==> src/rtl/serial_subtractor_pkg.sv <==
// Shared types and helpers for the bit-serial subtractor.
// Provides the FSM state encoding and the counter sizing function.
package serial_subtractor_pkg;

    localparam int DEF_WIDTH = 8;

    typedef enum logic [1:0] {
        IDLE  = 2'd0,
        SHIFT = 2'd1,
        DONE  = 2'd2
    } state_t;

    // The counter only has to reach WIDTH-1, so $clog2(WIDTH) bits are enough.
    function automatic int cnt_width(input int w);
        return (w > 2) ? $clog2(w) : 1;
    endfunction

endpackage

==> src/rtl/serial_subtractor_if.sv <==
// Start/busy/done handshake and operand/result bus of the serial subtractor.
interface serial_subtractor_if #(
    parameter int WIDTH = 8
);
    logic             start;
    logic [WIDTH-1:0] a;
    logic [WIDTH-1:0] b;
    logic             busy;
    logic             done;
    logic [WIDTH-1:0] diff;
    logic             borrow;

    modport master (
        output start, a, b,
        input  busy, done, diff, borrow
    );

    modport slave (
        input  start, a, b,
        output busy, done, diff, borrow
    );
endinterface

==> src/rtl/serial_subtractor_fs_bl.sv <==
// Combinational 1-bit full subtractor: diff = ip1 - ip2 - ip3.
// Subtract-direction counterpart of the behavioural adder cell.
module fs_bl (
    input  logic ip1,
    input  logic ip2,
    input  logic ip3,
    output logic borrow,
    output logic diff
);
    assign diff   = ip1 ^ ip2 ^ ip3;
    assign borrow = (~ip1 & ip2) | (~(ip1 ^ ip2) & ip3);
endmodule

==> src/rtl/serial_subtractor.sv <==
// Bit-serial WIDTH-bit unsigned subtractor, LSB first, one bit per clock.
// One full-subtractor cell plus a registered borrow; result is published on DONE.
module serial_subtractor
    import serial_subtractor_pkg::*;
#(
    parameter int WIDTH = DEF_WIDTH
) (
    input  logic                clk,
    input  logic                rst,
    serial_subtractor_if.slave  bus
);
    localparam int             CW   = cnt_width(WIDTH);
    localparam logic [CW-1:0]  LAST = CW'(WIDTH - 1);

    state_t           state;
    state_t           state_nxt;
    logic             accept;
    logic             last;
    logic [WIDTH-1:0] a_sh;
    logic [WIDTH-1:0] b_sh;
    logic [WIDTH-1:0] r_sh;
    logic [WIDTH-1:0] diff_q;
    logic             borrow_q;
    logic             bin;
    logic [CW-1:0]    cnt;
    logic             d;
    logic             bout;

    fs_bl u_fs (
        .ip1    (a_sh[0]),
        .ip2    (b_sh[0]),
        .ip3    (bin),
        .borrow (bout),
        .diff   (d)
    );

    assign last = (cnt == LAST);

    always_ff @(posedge clk or posedge rst) begin
        if (rst) state <= IDLE;
        else     state <= state_nxt;
    end

    always_comb begin
        state_nxt = state;
        accept    = 1'b0;
        case (state)
            IDLE: begin
                if (bus.start) begin
                    accept    = 1'b1;
                    state_nxt = SHIFT;
                end
            end
            SHIFT: begin
                if (last) state_nxt = DONE;
            end
            DONE: begin
                // Back-to-back request is taken here without an idle bubble.
                if (bus.start) begin
                    accept    = 1'b1;
                    state_nxt = SHIFT;
                end else begin
                    state_nxt = IDLE;
                end
            end
            default: state_nxt = IDLE;
        endcase
    end

    always_ff @(posedge clk or posedge rst) begin
        if (rst) begin
            a_sh     <= '0;
            b_sh     <= '0;
            r_sh     <= '0;
            diff_q   <= '0;
            borrow_q <= 1'b0;
            bin      <= 1'b0;
            cnt      <= '0;
        end else if (accept) begin
            a_sh <= bus.a;
            b_sh <= bus.b;
            bin  <= 1'b0;
            cnt  <= '0;
        end else if (state == SHIFT) begin
            a_sh <= a_sh >> 1;
            b_sh <= b_sh >> 1;
            r_sh <= {d, r_sh[WIDTH-1:1]};
            bin  <= bout;
            cnt  <= cnt + 1'b1;
            if (last) begin
                diff_q   <= {d, r_sh[WIDTH-1:1]};
                borrow_q <= bout;
            end
        end
    end

    assign bus.busy   = (state == SHIFT);
    assign bus.done   = (state == DONE);
    assign bus.diff   = diff_q;
    assign bus.borrow = borrow_q;

endmodule

==> src/flat_wrapper.sv <==
// flat-port wrapper written by rule: the top's interface ports become plain ports
module serial_subtractor_flat import serial_subtractor_pkg::*;
#(
    parameter int WIDTH = DEF_WIDTH
)
  (clk, rst, bus_start, bus_a, bus_b, bus_busy, bus_done, bus_diff, bus_borrow);
  serial_subtractor_if #(.WIDTH(WIDTH)) bus_i ();
  input  logic clk;
  input  logic rst;
  input wire logic [$bits(bus_i.start)-1:0] bus_start;
  input wire logic [$bits(bus_i.a)-1:0] bus_a;
  input wire logic [$bits(bus_i.b)-1:0] bus_b;
  output wire logic [$bits(bus_i.busy)-1:0] bus_busy;
  output wire logic [$bits(bus_i.done)-1:0] bus_done;
  output wire logic [$bits(bus_i.diff)-1:0] bus_diff;
  output wire logic [$bits(bus_i.borrow)-1:0] bus_borrow;
  assign bus_i.start = bus_start;
  assign bus_i.a = bus_a;
  assign bus_i.b = bus_b;
  assign bus_busy = bus_i.busy;
  assign bus_done = bus_i.done;
  assign bus_diff = bus_i.diff;
  assign bus_borrow = bus_i.borrow;
  serial_subtractor #(.WIDTH(WIDTH)) u_core (.clk(clk), .rst(rst), .bus(bus_i));
endmodule
==> config.mk <==
export PLATFORM = asap7
export DESIGN_NAME = serial_subtractor_flat
export DESIGN_NICKNAME = d
export VERILOG_FILES = /design/src/rtl/serial_subtractor_pkg.sv /design/src/rtl/serial_subtractor_if.sv /design/src/rtl/serial_subtractor_fs_bl.sv /design/src/rtl/serial_subtractor.sv /design/src/flat_wrapper.sv
export SDC_FILE = /design/constraint.sdc
export NUM_CORES = 1
export LEC_CHECK = 0
export ABC_CLOCK_PERIOD_IN_PS = 230
export BUFFER_PORTS_ARGS = -buffer_cell BUFx2_ASAP7_75t_R
export CORE_MARGIN = 2
export CORE_UTILIZATION = 57
export CORNER = TC
export DETAILED_ROUTE_END_ITERATION = 7
export PLACE_DENSITY = 0.81
export SLEW_MARGIN = 5
export SYNTH_ARGS = -nofsm -noshare
export SYNTH_HDL_FRONTEND = slang
export SYNTH_SLANG_ARGS = --single-unit
==> constraint.sdc <==
# times in ps, capacitances in fF
create_clock -name clk -period 230 [get_ports clk]
set_input_delay 0 -clock clk [delete_from_list [all_inputs] [get_ports clk]]
set_output_delay 0 -clock clk [all_outputs]
set_load 3 [all_outputs]
==> results.cfg, run 1 <==
[sta]
slew_violations = 0
finalCritPeriodShare_pct = 98.86
setup_viol = 0
fin_crit_ps = 227.4
finClkSkew_ps = 4.642
tns_ps = 0
hold_violations = 0
rsz0062_at_grt = false
fmaxAchievable_ghz = 4.398
worstMarginPinSlew_ps = 127.7
worst_slack_ps = 2.631
slew_headroom_pct = 60.10

[setup_path]
path_class = flip-flop to flip-flop
start_kind = flip-flop
critPathMaxFanout = 10
slowest_stage = DFFASRHQNx1
worstPathArrival_ps = 262
critPathMostFrequentCell = BUFx6f
cp_cell_sequence = BUFx6f -> BUFx6f -> OR5x1 -> BUFx6f -> AOI21x1
max_stage_delay_ps = 72
end_kind = flip-flop
critPathRequiredTime_ps = 265

[global_routing]
grt_max_degree = 25
grt_overflow = 0
grt_use_total_pct = 6.523
grt_pass1_wl_mm = 1.000
grt_pass1_vias = 2038

[cts]
clk_pin_slew_ps = 33
clock-root-buffer = BUFx2
clk_latency_ps = 53
numCtsBuffers = 5
clock-sinks = 38
cts_tree = done
htreeDepth = 2
cts_max_path_buffers = 2

[routing]
first_iter_violations = 120
ant_nets = 0
wl_um = 642
vias = 2168
drc = 0
wl_per_cell_um = 1.922
drt_pass1_iterations = 3
viasPerCell = 6.491

[power]
leakage_nw = 23.79
powerDensity_mw_per_mm2 = 27110
ir_drop_mv = 7.419

[cells_and_area]
fin_nets = 306
diodes = 0
syn_to_final_growth_pct = 36.53
fin_cells = 334
final_layout_size_suffix_gt1_share_pct = 39.16
fin_area_um2 = 36.73

[logic_synthesis]
synth.most_common_cell = DFFASRHQNx1
synthTopCellsByCount = 38 x DFFASRHQNx1, 27 x INVx1, 16 x AND3x1, 16 x AOI21x1, 9 x AND4x1
async_flop_share_pct = 100.0
yosys.area.top_type_share_pct = 53.55
netlist_instances = 160
ys_seq_area_share_pct = 53.55
synth_flop_cell = DFFASRHQNx1
netlist_area_um2 = 26.90
synth.area.top_cells = DFFASRHQNx1 54%, AOI21x1 6.9%, AND3x1 5.2%, AOI221x1 4.6%, INVx1 4.4%
synthDistinctLibCells = 29
yosysWarningCount = 1
yosysTopAreaCell = DFFASRHQNx1
avgSynthCellArea_um2 = 0.1681
synth-seq-cells = 38

[floorplanning]
core_area_um2 = 44.09
die_width_um = 10.87
io_pins = 30
die_area_um2 = 118.1
rows = 24
floorplan.initialDensity_pct = 61.01
die_h_um = 10.87

[placed_design]
hpwl_um = 386.6
dpl_cell_area_um2 = 31.90
numPortBuffers = 29
placed_cells = 273
pre_cts_ws_ps = 8.159
finalWeightedCongestion = 0.5112

[status]
outcome = finished, final reports clean

[worst_hold_path]
hold_class = primary input to flip-flop

[flow_run]
maxCapViolCount = 0
-- registers in the layout (all words and copies together), names as in the netlist --
register	flops
u_core.state	2
u_core.cnt	3
u_core.bus.diff	8
u_core.bus.borrow	1
u_core.b_sh	8
u_core.a_sh	8
u_core.bin	1
u_core.r_sh	7
-- report_power, final --
| group | switching [mW] | internal (mW) | total, mW | leakage, nW |
|---|---|---|---|---|
| Sequential | 0.0728 | 0.328 | 0.400 | 6.85 |
| Clock | 0.0596 | 0.0307 | 0.0903 | 0.477 |
| Combinational | 0.277 | 0.228 | 0.505 | 16.5 |
| Total | 0.409 | 0.587 | 0.996 | 23.8 |
-- per-layer routing --
metal,routed length (µm),vias to the layer above,global-route usage [%]
M5,24,0,2.250
M2,184,1171,12.33
M7,0,-,0
M6,0,0,0
M1,-,770,-
M4,76,31,2.357
M3,356,196,14.51
-- area by class of cell --
| class | instances | area (µm²) |
|---|---|---|
| tap | 48 | 1.400 |
| multi-input combinational | 83 | 10.16 |
| inverter | 29 | 1.385 |
| clock buffer | 7 | 0.5103 |
| sequential | 38 | 14.41 |
| fill | 158 | 7.363 |
| tie | 38 | 1.662 |
| timing repair buffer | 91 | 7.203 |
-- placed cells by master, fill, tap and decap left out, drive strengths merged --
master,Yosys,layout
OAI21,2,2
AO221,7,7
AND3,16,16
AO32,2,2
OR5,1,1
NAND2,3,3
OR3,1,1
OA31,2,2
AOI21,16,16
NOR3,1,1
FA,1,1
INV,29,29
OA211,2,2
NOR2,7,7
BUF,10,98
AOI221,6,6
OA21,1,2
AND2,1,1
AO31,3,3
AND4,9,9
TIEHI,1,38
AO21,1,1
DFFASRHQN,38,38
-- timing repair --
item / in CTS / in global routing
hold buffers: 49 / 0
gates resized for setup: 6 / 4
setup buffers: 4 / 0
hold endpoints to repair: 30 / 0
gates cloned: 0 / 1
endpoints found under the setup margin: 1 / 16
-- worst paths after layout --
kind | startpoint | to | slack [ps] | cells past startpoint
setup / recovery | u_core.state[0] | u_core.bus.diff[5] | 3 | 5
hold / removal | bus_a[2] | u_core.a_sh[2] | 4 | 5
setup reg to reg | u_core.state[0] | u_core.bus.diff[5] | 3 | 5
hold reg to reg | u_core.r_sh[1] | u_core.r_sh[1] | 57 | 1
max in group asynchronous | rst | u_core.cnt[1] | 139 | 5
min in group asynchronous | rst | u_core.state[1] | 5 | 4
-- through the flow --
step / hold WS (ps) / power, mW / utilization, %
after detailed placement: 26.47 / 0.8455 / 72.35
final: 3.726 / 0.9957 / 83.30
after floorplan: 7.848 / 0.7731 / -
after CTS: 0.6486 / 0.9735 / 82.80
after global routing: 2.140 / 1.027 / 83.30
after global placement: 26.32 / 0.8296 / 72.35
-- logic make-up (layout without fill, tap and decap cells) --
logic type | count (synthesis) | after routing | synth area share [%]
buf+inv | 39 | 127 | 8.889
simple gates | 39 | 39 | 13.77
compound gates | 42 | 43 | 22.87
other cells | 1 | 38 | 0.1626
fa+ha+maj | 1 | 1 | 0.7588
flops | 38 | 38 | 53.55
-- worst max-delay path, delay by kind of cell (launching register included) --
family / cells / cell delay [ps]
compound gates: 1 / 15
flops: 1 / 72
simple gates: 1 / 48
buf+inv: 3 / 72
No activity file was read; power rests on OpenSTA's default activity.
==> inputs of run 2 (changes only) <==
Settings changed: ABC_CLOCK_PERIOD_IN_PS 230 to 250.
Clock period 230 ps to 250 ps, I/O delays scaled along.
==> run 2 against run 1 <==
  * Total power down 7.2%
  * Largest power group unchanged
  * Clock power rose by 24%
  * Sequential share of layout area hardly changed
  * Critical path depth fell by 1
  * Worst hold slack improved by 2.8 ps
  * Non-clock buffer count rose by 2
  * Design area is essentially flat
==> results.cfg, run 2 (same netlist as run 1, synthesis figures left out) <==
[floorplanning]
floorplan.initialDensity_pct = 61.01
die_area_um2 = 118.1
io_pins = 30
rows = 24
core_area_um2 = 44.09
die_width_um = 10.87
die_h_um = 10.87

[cells_and_area]
final_layout_size_suffix_gt1_share_pct = 39.79
fin_nets = 308
syn_to_final_growth_pct = 36.64
final_common_cell = BUFx2
seq_area_um2 = 14.41
diodes = 0
fin_cells = 337
layout_common_cells = 86 x BUFx2, 38 x DFFASRHQNx1, 38 x TIEHIx1
multiInputGateArea_um2 = 10.06
fillers = 172

[placed_design]
hpwl_um = 346.3
placed_cells = 270
finalWeightedCongestion = 0.5082
numPortBuffers = 29
pre_cts_ws_ps = 21.50

[setup_path]
path_buf_inv = 1
critPathMaxFanout = 17
path_class = flip-flop to flip-flop
cp_cell_sequence = BUFx3 -> NAND2x1 -> OA21x2 -> AO221x2
reg2reg_depth = 4
start_kind = flip-flop
worst-path-stages = 4
slowest_stage = DFFASRHQNx1
reg2reg_from = u_core.state[0]
max_stage_delay_ps = 84
worstPathArrival_ps = 281
path_delay_family = compound AO/OA/AOI/OAI gates
critPathRequiredTime_ps = 286
r2r_end = u_core.b_sh[0]
reg2reg_setup_slack_ps = 5
end_kind = flip-flop

[routing]
wl_m2_um = 188
vias = 2133
ant_nets = 0
drc = 0
viasPerCell = 6.329
first_iter_violations = 51
wl_um = 597
wl_per_cell_um = 1.772
wl_m4_um = 66
drt_pass1_iterations = 3
wl_m3_um = 319

[sta]
hold_violations = 0
tns_ps = 0
worstMarginPinSlew_ps = 117.5
rsz0062_at_grt = false
finClkSkew_ps = 5.631
slew_headroom_pct = 63.28
slew_violations = 0
finalCritPeriodShare_pct = 98.19
worst_slack_ps = 4.517
fin_crit_ps = 245.5
hold_slack_ps = 6.508
setup_viol = 0
fmaxAchievable_ghz = 4.074

[flow_run]
maxCapViolCount = 0

[status]
outcome = finished, final reports clean

[power]
ir_drop_mv = 6.161
clockPowerShare_pct = 12.2
finalPower_mw = 0.9243
p_comb_share_pct = 47.6
powerDensity_mw_per_mm2 = 25150
pwr-share-seq_pct = 40.3
p_int_mw = 0.5556
p_sw_share_pct = 39.89
power_switching_mw = 0.3686
leakage_nw = 23.66

[worst_hold_path]
hold_class = primary input to flip-flop
holdPathStages = 4
hp-start = bus_a[7]
holdPathEnd = u_core.a_sh[7]

[cts]
clock-root-buffer = BUFx2
clk_pin_slew_ps = 35
cts_max_path_buffers = 2
cts_tree = done
clk_latency_ps = 53
clock-sinks = 38
numCtsBuffers = 5
htreeDepth = 2

[global_routing]
grt_use_total_pct = 5.982
grt_overflow = 0
grt_pass1_vias = 1935
grt_max_degree = 39
grt_pass1_wl_um = 940
[run 2: cell count changes in the layout (fill, tap and decap cells not counted), sizes merged]
cell,previous run,this run
BUF,98,101
INV,29,30
OA21,2,1
[run 2: cell type report]
class,count,area share [%]
repair buffers,93,19.04
tie cells,38,4.522
inverters,29,3.689
clock buffers,8,2.221
repair inverters,1,0.1587
flip-flops and latches,38,39.19
well taps,48,3.808
multi-input cells,82,27.37
[run 2: what timing repair did]
item	CTS	global route
setup buffers	1	6
cloned	0	1
hold endpoints to repair	54	0
hold buffers	51	0
resized for setup	0	2
endpoints found under the setup margin	1	3
[run 2: worst max path at each step]
stage                          startpoint  slack [ps]              to
final                     u_core.state[0]           5  u_core.b_sh[0]
after global routing      u_core.state[1]           2        bus_busy
after CTS                 u_core.state[0]           5        bus_busy
after detailed placement  u_core.state[0]          21  u_core.b_sh[0]
after global placement    u_core.state[0]          27  u_core.b_sh[0]
after floorplan           u_core.state[0]          30  u_core.b_sh[0]
[run 2: metrics by stage]
step | instance area (µm²) | util [%]
after floorplan | 28.52 | -
after global placement | 31.52 | 71.49
after detailed placement | 31.52 | 71.49
after CTS | 36.14 | 81.98
after global routing | 36.76 | 83.37
final | 36.76 | 83.37
[run 2: routing by layer]
layer  global-route usage, %  up-vias  part of all wire [%]
M2                     12.50     1170                    31
M3                     12.61      164                    53
M6                         0        0                     0
M4                     1.959       26                    11
M7                         0        -                     0
M5                     1.841        0                   3.7
M1                         -      773                     -
[run 2: power groups by stage]
| stage | clock network [mW] | logic [mW] | registers (mW) |
|---|---|---|---|
| after floorplan | 0 | 0.340 | 0.371 |
| after global placement | 0 | 0.373 | 0.376 |
| after detailed placement | 0 | 0.379 | 0.379 |
| after CTS | 0.113 | 0.405 | 0.371 |
| after global routing | 0.119 | 0.458 | 0.377 |
| final | 0.112 | 0.439 | 0.372 |
[run 2: worst reg2reg max path: cells and delay by family (launching register included)]
family          cells  stage delay, ps
compound gates      2              96
buf+inv             1              32
flops               1              84
simple gates        1              16
